==> src/rtl/latch_bank_ctrl.sv <==
// Two-requester round-robin write controller for a latch bank: SETUP, OPEN for OPEN_CYC cycles, then HOLD with ack.
// Optional software clear is enabled by defining LATCH_BANK_CLR_EN, which adds the clr_req input.
module latch_bank_ctrl #(
  parameter int DW       = 8,
  parameter int AW       = 2,
  parameter int OPEN_CYC = 2
) (
  input  logic              clk,
  input  logic              rst_n,
  input  logic              req0,
  input  logic              req1,
  input  logic [AW-1:0]     addr0,
  input  logic [AW-1:0]     addr1,
  input  logic [DW-1:0]     data0,
  input  logic [DW-1:0]     data1,
`ifdef LATCH_BANK_CLR_EN
  input  logic              clr_req,
`endif
  output logic              ack0,
  output logic              ack1,
  output logic [2**AW-1:0]  lat_en,
  output logic [DW-1:0]     lat_d,
  output logic              lat_rst,
  output logic              busy
);

  localparam int OPEN_EFF = (OPEN_CYC < 1) ? 1 : OPEN_CYC;
  localparam int CW       = (OPEN_EFF < 2) ? 1 : $clog2(OPEN_EFF + 1);

  typedef enum logic [2:0] {
    IDLE,
    SETUP,
    OPEN,
    HOLD
`ifdef LATCH_BANK_CLR_EN
    , CLEAR
`endif
  } state_t;

  state_t          state, state_n;
  logic [CW-1:0]   cnt, cnt_n;
  logic [AW-1:0]   addr_q, addr_n;
  logic [DW-1:0]   data_n;
  logic            win_q, win_n;
  logic            last_q, last_n;
  logic            grant1;
  logic [2**AW-1:0] lat_en_n;
  logic            ack0_n, ack1_n, busy_n, lat_rst_n;
`ifdef LATCH_BANK_CLR_EN
  logic            clr_pend, clr_pend_n, clr_any;
`endif

  always_comb begin
    state_n = state;
    cnt_n   = cnt;
    addr_n  = addr_q;
    data_n  = lat_d;
    win_n   = win_q;
    last_n  = last_q;
    grant1  = req1 && (!req0 || (last_q == 1'b0));
`ifdef LATCH_BANK_CLR_EN
    clr_any    = clr_pend | clr_req;
    clr_pend_n = clr_any;
`endif
    case (state)
      IDLE: begin
`ifdef LATCH_BANK_CLR_EN
        if (clr_any) begin
          state_n    = CLEAR;
          clr_pend_n = 1'b0;
        end else
`endif
        if (req0 || req1) begin
          win_n   = grant1;
          last_n  = grant1;
          addr_n  = grant1 ? addr1 : addr0;
          data_n  = grant1 ? data1 : data0;
          state_n = SETUP;
        end
      end
      SETUP: begin
        state_n = OPEN;
        cnt_n   = CW'(OPEN_EFF - 1);
      end
      OPEN: begin
        if (cnt == '0) state_n = HOLD;
        else           cnt_n   = cnt - CW'(1);
      end
      HOLD: begin
        state_n = IDLE;
`ifdef LATCH_BANK_CLR_EN
        // A clear requested during the transfer goes out right after the ack.
        if (clr_any) begin
          state_n    = CLEAR;
          clr_pend_n = 1'b0;
        end
`endif
      end
`ifdef LATCH_BANK_CLR_EN
      CLEAR: state_n = IDLE;
`endif
      default: state_n = IDLE;
    endcase

    // Outputs are precomputed from the next state so they come straight off flops.
    lat_en_n = '0;
    if (state_n == OPEN) lat_en_n[addr_n] = 1'b1;
    ack0_n    = (state_n == HOLD) && !win_n;
    ack1_n    = (state_n == HOLD) && win_n;
    busy_n    = (state_n != IDLE);
`ifdef LATCH_BANK_CLR_EN
    lat_rst_n = (state_n == CLEAR);
`else
    lat_rst_n = 1'b0;
`endif
  end

  always_ff @(posedge clk) begin
    if (!rst_n) begin
      state    <= IDLE;
      cnt      <= '0;
      addr_q   <= '0;
      win_q    <= 1'b0;
      last_q   <= 1'b1;
      lat_en   <= '0;
      lat_d    <= '0;
      ack0     <= 1'b0;
      ack1     <= 1'b0;
      busy     <= 1'b0;
      lat_rst  <= 1'b1;
`ifdef LATCH_BANK_CLR_EN
      clr_pend <= 1'b0;
`endif
    end else begin
      state    <= state_n;
      cnt      <= cnt_n;
      addr_q   <= addr_n;
      win_q    <= win_n;
      last_q   <= last_n;
      lat_en   <= lat_en_n;
      lat_d    <= data_n;
      ack0     <= ack0_n;
      ack1     <= ack1_n;
      busy     <= busy_n;
      lat_rst  <= lat_rst_n;
`ifdef LATCH_BANK_CLR_EN
      clr_pend <= clr_pend_n;
`endif
    end
  end

endmodule

==> config.mk <==
export PLATFORM = ihp-sg13g2
export DESIGN_NAME = latch_bank_ctrl
export DESIGN_NICKNAME = d
export VERILOG_FILES = /design/src/rtl/latch_bank_ctrl.sv
export SDC_FILE = /design/constraint.sdc
export NUM_CORES = 1
export LEC_CHECK = 0
export ABC_AREA = 1
export ABC_CLOCK_PERIOD_IN_PS = 2200
export BUFFER_PORTS_ARGS = -buffer_cell sg13g2_buf_2
export CAP_MARGIN = 25
export CORE_UTILIZATION = 40
export CTS_CLUSTER_DIAMETER = 200
export CTS_CLUSTER_SIZE = 8
export DETAILED_ROUTE_END_ITERATION = 10
export GPL_TIMING_DRIVEN = 0
export PLACE_DENSITY = 0.66
export SETUP_SLACK_MARGIN = 0.4
export SYNTH_ARGS = -nofsm -noshare
export SYNTH_HDL_FRONTEND = slang
export SYNTH_SLANG_ARGS = --single-unit
==> constraint.sdc <==
create_clock -name clk -period 2.2 [get_ports clk]
set_clock_uncertainty 0.1 [all_clocks]
set_input_delay 0.44 -clock clk [delete_from_list [all_inputs] [get_ports clk]]
set_output_delay 0.44 -clock clk [all_outputs]
set_load 0.02 [all_outputs]
# Word level (Yosys, flattened, before mapping)
# Cells that the tools add are included.
# classes
n_lt_le_gt_ge,2
muxes,14
n_reduce_logical,15
n_eq_ne,5
bitwise,1
add_sub_neg,1
# ops
cell,n
$eq 3x2->1 const B,3
$pmux 3 s3,1
$mux 2,4
$mux 8,1
$mux 3,2
$reduce_and 2->1,3
$logic_and 1x1->1,4
$mux 1,4
$pmux 2 s2,1
$eq 3x1->1 const B,1
$logic_not 3->1,1
$lt 2x3->1 const B,1
$reduce_bool 3->1,1
$demux 1 s2,1
$ge 2x1->1 const B,1
$logic_not 1->1,2
$logic_not 2->1,1
$logic_or 1x1->1,2
$ne 2x2->1 const B,1
$reduce_bool 2->1,1
$sub 2x1->2 const B,1
$not 1->1,1
# totals
inputBits,24
output_inout_bits,16
reg_bits,25
wordCells,49

# Logic depth before layout (Yosys ltp)
# Gate-level depths: netlist (run 1).
# logic_depth
word_depth,10
depth_mapped,7
mapped_depth_nobuf,7

# Worst setup path after synthesis (run 1)
# No wires, ideal clock.
# synth_path
path_kind,input-to-reg
startpoint,input req1
endpoint,register lat_en[0]
required_time_ns,1.982
n_path_buf,1
setup_time_ns,0.118
t_arrival_ns,0.887
setup_slack_ns,1.096
stages,6
path_cell_list,nor2_1 nor2_2 buf_8 nand3_1 nand3_1 nor2b_1
# synth_via
elab_chain_len,8
word_cells_on_any_way,14
classes_between,2 x order compare; 1 x eq/ne; 7 x mux; 4 x reduce/logical
# synth_rtl
element,line_no,text
"start, declared",11,"input logic req1,"
$logic_and 1x1->1,60,grant1 = req1 && (!req0 || (last_q == 1'b0));
$mux 2,76,addr_n = grant1 ? addr1 : addr0;
$mux 2,73,if (req0 || req1) begin
$mux 2,65,case (state)
$lt 2x3->1 (implied by the code) or $ge 2x1->1 (tied branches),107,if (state_n == OPEN) lat_en_n[addr_n] = 1'b1;
$logic_and 1x1->1 (implied by the code),107,
$mux 1 (implied by the code),107,
$demux 1 s2,107,
"end signal, assigned",140,lat_en <= lat_en_n;
"end, declared",21,"output logic [2**AW-1:0] lat_en,"
# Several ways; a longest one is shown, not always the timed one.
# A chain may end at the register's enable or synchronous reset.

# Worst setup path in the final report (run 1)
# Ends and elaborated chain as after synthesis.

==> results.ini, run 1 <==
[timing]
sum_of_negative_setup_slack_ns=0
number_of_hold_violations_in_the_final_report=0
rsz0062_at_grt=false
slew_headroom=0.924
setup_viol_count_final=0
number_of_max_fanout_violations_in_the_final_report=0
final_critical_period_ns=1.32
max_clock_freq_mhz=756
report.final.slew_viol_count=0
period_share=0.601
max_slew.worst_pin.slew_ns=0.191

[die]
tap_cells=0
core_area_sq_um=4870
die_width_um=107
die_area_sq_um=11400
num_rows=18
design.portCount=40
initial_core_util=0.424
chipHeight_um=107

[critical_path]
worst_path_most_repeated_cell=sg13g2_nand3_1
reg2reg_setup_slack_ns=0.95
worstPathRequired_ns=2.18
setup.worst_path.start_class=input pin
worst_path_max_delay_cell=sg13g2_buf_1
reg2reg_capture_point=lat_en[0]$_SDFF_PN0_
worstSetupEndpointType=flop
critical_path_arrival_ns=1.30
reg2reg_from=state[0]$_SDFF_PN0_
critical_path_buf_inv_count=3
ws_path_type=in -> reg
critical-path-max-stage-delay_ns=0.18
critPathMaxFanout=8
timing.reg2reg.worst_path_depth=8
timing.critical_path.cells=buf_2, nor2_1, nor2_2, buf_8, buf_1, nand3_1, nand3_1, nor2b_1
cell_type_group_with_the_largest_total_delay_on_the_critical_path=simple AND/OR/NAND/NOR gates

[final_layout]
antenna_cells=0
finalCoreUtilization=0.552
fillCellCount=285
layout_common_cells=sg13g2_buf_2 (39), sg13g2_dfrbpq_1 (24), sg13g2_tiehi (24)
layout.cells.most_common=sg13g2_buf_2
final_nets=221
share_of_layout_cells_above_drive_strength_1=0.292
sequential_cell_area_sq_um=1180
area_growth_from_synthesis_to_layout_pct=30.2
multi_input_area_sq_um=731
finish.cell_count_without_fillers=195

[clock_network]
htreeDepth=2
cts.root.buffer_cell=sg13g2_buf_4
cts_tree=built
clk-insertion-delay-late_ns=0.19
numCtsBuffers=5
worst_setup_hold_path_clk_slew_ns=0.04
post_cts.resized_instances=0
clock_sinks=24
max_root_sink_buffers=2
hold_buffers=0
post-cts-setup-buffer-count=0

[global_routing]
first_global_vias=1036
initial_antenna_violation_count=0
grt_max_degree=9
grt_overall_usage=0.0542
first_pass_grt_wire_length_um=6490
global_route.overflow_total=0

[routing]
first_pass_iters=4
ant_nets=0
avgViaCountPerCell=5.02
drtIter0Drc=51
avgRoutedWirePerCell_um=21.6
drc=0
wirelength_um=4200
wl_metal2_um=2200
maxUsedRoutingLayer=Metal4
wl_metal4_um=83
num_vias=978
metal3_length_um=1920

[place]
dp_cells=190
placement.io_buffers=39
gp_congestion=0.574
hpwl_um=3410

[yosys]
ys_warn_count=1
post_synth_instance_area_sq_um=2060
synthesis.area_per_instance_sq_um=16.6
synth-seq-cells=24
synthCells=124
yosysSeqAreaShare=0.570
yosys.cell_types.count=20

[power]
power.leakage_nw=149
power.ir.vdd_worst_mv=5.51
power-per-cell-area_nw_per_um2=411

[worst_hold_path]
hold_end=cnt[1]$_SDFFE_PN0P_
min-delay-path-class=reg -> reg
holdPathStages=2
worst_hold_startpoint=cnt[1]$_SDFFE_PN0P_

[outcome]
run_status=completed

[flow_run]
drv_cap=0

-- synthesized netlist by cell type (all sizes together) --
master,n,area (sq um)
nor3,2,18.1
buf,4,68.9
nand2b,3,27.2
a21oi,20,187
dfrbpq,24,1180
nand3,10,90.7
nor2b,5,45.4
o21ai,10,90.7
nor2,9,68.9
inv,10,79.8
nand2,26,203
tiehi,1,7.26
-- flip-flops by register name (all words and copies together) (netlist names), 2 cells and up --
name,count
lat_d,8
lat_en,4
state,2
cnt,2
addr_q,2
-- logic make-up after synthesis --
group / Yosys count / synth area share
other: 1 / 0.00352
AO/OA/AOI/OAI: 30 / 0.135
AND/OR/NAND/NOR: 55 / 0.220
flip-flops: 24 / 0.570
buffers and inverters: 14 / 0.0721
-- worst min-delay path: cells and delay by family (launching register included) --
kind          cells  cell delay, ns
buf+inv           1            0.04
flops             1            0.19
simple gates      1            0.04
-- area by class of cell --
| cell class | instances | area share |
|---|---|---|
| timing repair buffer | 43 | 0.143 |
| buffer | 4 | 0.0257 |
| clock buffer | 5 | 0.0270 |
| inverter | 10 | 0.0297 |
| multi-input combinational | 85 | 0.272 |
| tie | 24 | 0.0649 |
| sequential | 24 | 0.438 |
-- worst max-delay path by stage --
| stage | startpoint | to | depth (start not counted) |
|---|---|---|---|
| after floorplan | req1 | lat_en[0]$_SDFF_PN0_ | 6 |
| after global placement | req1 | lat_en[0]$_SDFF_PN0_ | 7 |
| after detailed placement | req1 | lat_en[1]$_SDFF_PN0_ | 8 |
| after CTS | req1 | lat_en[0]$_SDFF_PN0_ | 8 |
| after global routing | req1 | lat_en[1]$_SDFF_PN0_ | 8 |
| final | req1 | lat_en[0]$_SDFF_PN0_ | 8 |
-- power by group --
group          total [mW]  internal (mW)  switching [mW]
clock               0.176         0.0838          0.0918
combinational       0.238          0.101           0.137
sequential          0.689          0.669          0.0205
total                1.10          0.853           0.250
-- through the flow --
step / power, mW / hold WS [ns] / setup slack, ns / cell area, sq um
global route: 1.15 / 0.211 / 0.813 / 2690
global placement: 0.921 / 0.175 / 0.919 / 2580
finish: 1.10 / 0.192 / 0.877 / 2690
floorplan: 0.850 / 0.164 / 1.10 / 2230
detailed placement: 0.935 / 0.182 / 0.687 / 2610
CTS: 1.11 / 0.197 / 0.888 / 2690
-- routing by layer --
metal   GRT usage  up-vias
Metal1          -      546
Metal4          0        0
Metal5          0        -
Metal3     0.0863       20
Metal2      0.137      412
Note: power is estimated with default switching activity, not from simulation.
==> inputs of run 2 (changes only) <==
ABC_CLOCK_PERIOD_IN_PS = 1300   (was 2200)
clock period = 1.3 ns   (was 2.2 ns; I/O delays follow)
==> run 2 against run 1 <==
Effect of this change: sequential power is 71% higher; utilization increased by 7.3 points; register-to-register slack worse by 0.69 ns; largest cell class unchanged; design area up 13%; die area is the same; routed wire length increased by 4.9%; power is 88% higher; worst hold slack got worse by 0.055 ns; global-route usage is 0.19 points higher.
==> results.ini, run 2 (synthesis gave the netlist of run 1 again) <==
[outcome]
run_status=completed

[critical_path]
worstPathRequired_ns=1.28
timing.critical_path.cells=inv_8, nand2_2, nor2_2, buf_8, buf_1, nand3_1, nand3_1, nor2b_1
worstSetupEndpointType=flop
critPathMaxFanout=4
critical-path-max-stage-delay_ns=0.21
ws_path_type=reg -> reg
setup.worst_path.start_class=flop
worst_path_max_delay_cell=sg13g2_dfrbpq_2
worst_path_most_repeated_cell=sg13g2_nand3_1
critical_path_arrival_ns=1.03

[final_layout]
largest_register_ff_count=8
layout.cells.most_common=sg13g2_buf_2
antenna_cells=0
share_of_layout_cells_above_drive_strength_1=0.411
largest_registers=lat_d (8), lat_en (4)
area_growth_from_synthesis_to_layout_pct=47.3
fillCellCount=259
register_name_with_the_most_flops=lat_d
final_nets=233
layout_common_cells=sg13g2_buf_2 (38), sg13g2_tiehi (24), sg13g2_nand2_1 (20)

[power]
power-per-cell-area_nw_per_um2=684
power.ir.vdd_worst_mv=8.02
power.leakage_nw=135

[timing]
final.hold.worst_slack_ns=0.137
period_share=0.802
final_critical_period_ns=1.04
report.final.slew_viol_count=0
sum_of_negative_setup_slack_ns=0
max_clock_freq_mhz=959
max_slew.worst_pin.slew_ns=0.175
slew_headroom=0.930
rsz0062_at_grt=true
setup_viol_count_final=0
post-route-worst-setup-slack_ns=0.257
number_of_max_fanout_violations_in_the_final_report=0
number_of_hold_violations_in_the_final_report=0

[routing]
wirelength_um=4410
ant_nets=0
drtIter0Drc=43
avgRoutedWirePerCell_um=21.1
drc=0
num_vias=1040
metal3_length_um=1870
avgViaCountPerCell=4.98
wl_metal2_um=2440
first_pass_iters=4
wl_metal4_um=106

[die]
num_rows=18
tap_cells=0
die_area_sq_um=11400
initial_core_util=0.424
design.portCount=40
core_area_sq_um=4870
die_width_um=107
chipHeight_um=107

[global_routing]
first_pass_grt_wire_length_um=6750
first_global_vias=1034
global_route.overflow_total=0
grtUsagemetal3=0.0867
globalRoutemetal4Util=0
grt_max_degree=9
grt_overall_usage=0.0561
grt_most_used_layer=Metal2
global_route.usage.metal2=0.145
initial_antenna_violation_count=0

[clock_network]
clock_sinks=24
cts_tree=built
cts.root.buffer_cell=sg13g2_buf_4
htreeDepth=2
clk-insertion-delay-late_ns=0.19
max_root_sink_buffers=2
numCtsBuffers=5
worst_setup_hold_path_clk_slew_ns=0.05
hold_buffers=0

[flow_run]
drv_cap=0

[place]
gp_congestion=0.530
preCtsSetupSlack_ns=-0.00106
placement.io_buffers=39
hpwl_um=3120

[worst_hold_path]
min-delay-path-class=in -> reg

-- run 2: final timing paths --
check,to,slack [ns],startpoint,cells after the start
max,lat_en[1]$_SDFF_PN0_,0.26,state[0]$_SDFF_PN0_,8
max reg2reg,lat_en[1]$_SDFF_PN0_,0.26,state[0]$_SDFF_PN0_,8
min reg2reg,cnt[1]$_SDFFE_PN0P_,0.19,cnt[1]$_SDFFE_PN0P_,2
min,lat_d[3]$_SDFFE_PN0P_,0.14,data0[3],3
-- run 2: power by group --
part / internal (mW) / switching (mW) / total [mW]
Sequential: 1.14 / 0.0400 / 1.18
Combinational: 0.297 / 0.285 / 0.583
Clock: 0.159 / 0.158 / 0.317
Total: 1.59 / 0.483 / 2.08
-- run 2: worst max-delay path: cells and delay by family, from the launching register on --
family	cells	cell delay, ns
simple gates	5	0.41
buf+inv	3	0.21
flops	1	0.21
-- run 2: area by class of cell --
cell class	instances	area [sq um]	share of cell area
Sequential cell	24	1180	0.390
Buffer	4	78.0	0.0257
Tie cell	24	174	0.0573
Multi-Input combinational cell	85	820	0.270
Inverter	10	90.7	0.0299
Timing Repair Buffer	55	604	0.199
Clock buffer	7	87.1	0.0287
-- run 2: metrics by stage --
step | instance area, sq um | power (mW) | cells | utilization
5_1_grt | 3040 | 2.17 | 209 | 0.625
6_report | 3040 | 2.08 | 209 | 0.625
4_1_cts | 2960 | 2.03 | 209 | 0.609
2_1_floorplan | 2240 | 1.44 | 147 | -
3_3_place_gp | 2590 | 1.57 | 186 | 0.533
3_5_place_dp | 2620 | 1.58 | 190 | 0.539
-- run 2: per-layer routing --
layer | vias to the layer above | part of all wire
Metal3 | 12 | 0.42
Metal4 | 0 | 0.024
Metal1 | 575 | -
Metal2 | 453 | 0.55
Metal5 | - | 0
-- run 2: timing repair --
item / 4_1_cts / 5_1_grt
gates cloned: 0 / 0
resized for setup: 27 / 12
setup endpoints to repair: 20 / 22
setup buffers: 12 / 0
pin swaps: 10 / 5
==> inputs of run 3 (changes only) <==
ABC_CLOCK_PERIOD_IN_PS = 880   (was 1300)
PLACE_DENSITY = 0.68   (was 0.66)
clock period = 0.88 ns   (was 1.3 ns; I/O delays follow)
==> run 3 against run 2 <==
Effect of this change: the run now ends with setup timing unresolved; register-to-register slack got worse by 0.38 ns; routed wire length fell by 0.84%; sequential power grew 50%; flip-flop and latch count did not move; non-clock buffer count is 3 higher; via count decreased by 2.2%; utilization is 5.7 points higher; cell count increased by 1.9%; design area up 9.1%; critical path type unchanged; critical endpoint is now lat_en[0]$_SDFF_PN0_.
==> results.ini, run 3 (synthesis gave the netlist of run 1 again) <==
[timing]
rsz0062_at_grt=true
final_critical_period_ns=1.00
period_share=1.14
number_of_hold_violations_in_the_final_report=0
number_of_max_fanout_violations_in_the_final_report=0
setup_viol_count_final=20
report.final.slew_viol_count=0
post-route-worst-setup-slack_ns=-0.124
max_slew.worst_pin.slew_ns=0.183
slew_headroom=0.927
max_clock_freq_mhz=996

[global_routing]
globalRoutemetal4Util=0
grt_overall_usage=0.0571
grt_most_used_layer=Metal2
grtUsagemetal3=0.0775
grt_max_degree=9
initial_antenna_violation_count=0
global_route.usage.metal2=0.161
global_route.overflow_total=0
first_global_vias=1054
first_pass_grt_wire_length_um=6750

[outcome]
run_status=complete, but fails checks
violated_checks=setup timing

[clock_network]
clock_sinks=24
clk-insertion-delay-late_ns=0.19
worst_setup_hold_path_clk_slew_ns=0.05
htreeDepth=2
numCtsBuffers=5
cts.root.buffer_cell=sg13g2_buf_4
max_root_sink_buffers=2
cts_tree=built

[critical_path]
critPathMaxFanout=3
critical_path_arrival_ns=0.99
worstPathRequired_ns=0.86
ws_path_type=reg -> reg
worstSetupEndpointType=flop
setup.worst_path.start_class=flop

[final_layout]
share_of_layout_cells_above_drive_strength_1=0.441
fillCellCount=224
layout_common_cells=sg13g2_tiehi (24), sg13g2_buf_2 (24), sg13g2_buf_8 (21)
final_nets=236
register_name_with_the_most_flops=lat_d
largest_registers=lat_d (8), lat_en (4)
area_growth_from_synthesis_to_layout_pct=60.7
largest_register_ff_count=8
antenna_cells=0
final_cell_area_sq_um=3310

[routing]
ant_nets=0
drc=0
drtIter0Drc=39
wirelength_um=4370
num_vias=1017
avgViaCountPerCell=4.77
first_pass_iters=4
avgRoutedWirePerCell_um=20.5

[flow_run]
drv_cap=0

[power]
pint_mw=2.54
clock_power_share=0.149
power.leakage_nw=130
switching_power_mw=0.721
power.ir.vdd_worst_mv=8.40
power_switching_share=0.221
combPwrFrac=0.308
pwr-share-seq=0.543
power-per-cell-area_nw_per_um2=983

[place]
hpwl_um=3270
preCtsSetupSlack_ns=-0.348
gp_congestion=0.521
placement.io_buffers=39
postPlaceCellArea_sq_um=2720

[die]
die_area_sq_um=11400
initial_core_util=0.424
core_area_sq_um=4870
design.portCount=40
tap_cells=0
chipHeight_um=107
num_rows=18
die_width_um=107

[worst_hold_path]
min-delay-path-class=in -> reg

==> run 3: changes by cell type in the layout (fill, tap and decap cells not counted), moves of 4 or more <==
cell | previous run | this run
sg13g2_dfrbpq_2 | 5 | 14
sg13g2_a21oi_1 | 6 | 10
sg13g2_a21oi_2 | 14 | 10
sg13g2_buf_8 | 9 | 21
sg13g2_buf_2 | 38 | 24
sg13g2_buf_1 | 13 | 17
sg13g2_dfrbpq_1 | 19 | 10
==> run 3: final cells by class <==
| class | count | area (sq um) | share of cell area |
|---|---|---|---|
| Timing Repair Buffer | 58 | 851 | 0.257 |
| Inverter | 10 | 85.3 | 0.0257 |
| Multi-Input combinational cell | 85 | 809 | 0.244 |
| Clock buffer | 8 | 94.3 | 0.0285 |
| Sequential cell | 24 | 1200 | 0.362 |
| Buffer | 4 | 99.8 | 0.0301 |
| Tie cell | 24 | 174 | 0.0525 |
==> run 3: timing repair <==
| action | 4_1_cts | 5_1_grt |
|---|---|---|
| setup endpoints to repair | 39 | 39 |
| hold buffers | 0 | 0 |
| gates resized for setup | 34 | 8 |
| setup buffers | 15 | 0 |
| pin swaps | 9 | 3 |
| endpoints found under the hold margin | 0 | 0 |
==> run 3: worst max-delay path: stages, from the launching register on <==
cell             delay [ns]
sg13g2_dfrbpq_2        0.21
sg13g2_inv_8           0.03
sg13g2_nand2_2         0.05
sg13g2_nor2_2          0.13
sg13g2_buf_8           0.12
sg13g2_nand3_1         0.11
sg13g2_nand3_1         0.10
sg13g2_nor2b_1         0.04
==> run 3: worst paths after layout <==
check                      startpoint  slack [ns]                    end  cells past startpoint
setup / recovery  state[0]$_SDFF_PN0_       -0.12   lat_en[0]$_SDFF_PN0_                      7
hold / removal               data0[5]        0.06  lat_d[5]$_SDFFE_PN0P_                      3
setup reg to reg  state[0]$_SDFF_PN0_       -0.12   lat_en[0]$_SDFF_PN0_                      7
hold reg to reg   cnt[1]$_SDFFE_PN0P_        0.21    cnt[1]$_SDFFE_PN0P_                      2
==> run 3: power by group through the flow <==
stage	sequential (mW)	clock [mW]	combinational, mW
global placement	1.76	0	0.629
detailed placement	1.76	0	0.655
floorplan	1.81	0	0.396
finish	1.77	0.485	1.00
CTS	1.76	0.508	0.982
global route	1.78	0.560	1.07
==> run 3: through the flow <==
| stage | power, mW | hold slack, ns | cells | setup TNS [ns] | util |
|---|---|---|---|---|---|
| 3_3_place_gp | 2.39 | 0.175 | 186 | -1.89 | 0.553 |
| 5_1_grt | 3.41 | 0.0441 | 213 | -3.07 | 0.681 |
| 6_report | 3.26 | 0.0555 | 213 | -1.91 | 0.681 |
| 4_1_cts | 3.25 | 0.0422 | 213 | -1.70 | 0.676 |
| 3_5_place_dp | 2.42 | 0.198 | 190 | -5.12 | 0.559 |
| 2_1_floorplan | 2.21 | 0.156 | 147 | -0.0209 | - |
==> run 3: layer usage <==
metal / vias up / routed length, um
Metal1: 580 / -
Metal2: 408 / 2590
Metal3: 29 / 1660
Metal4: 0 / 122
Metal5: - / 0
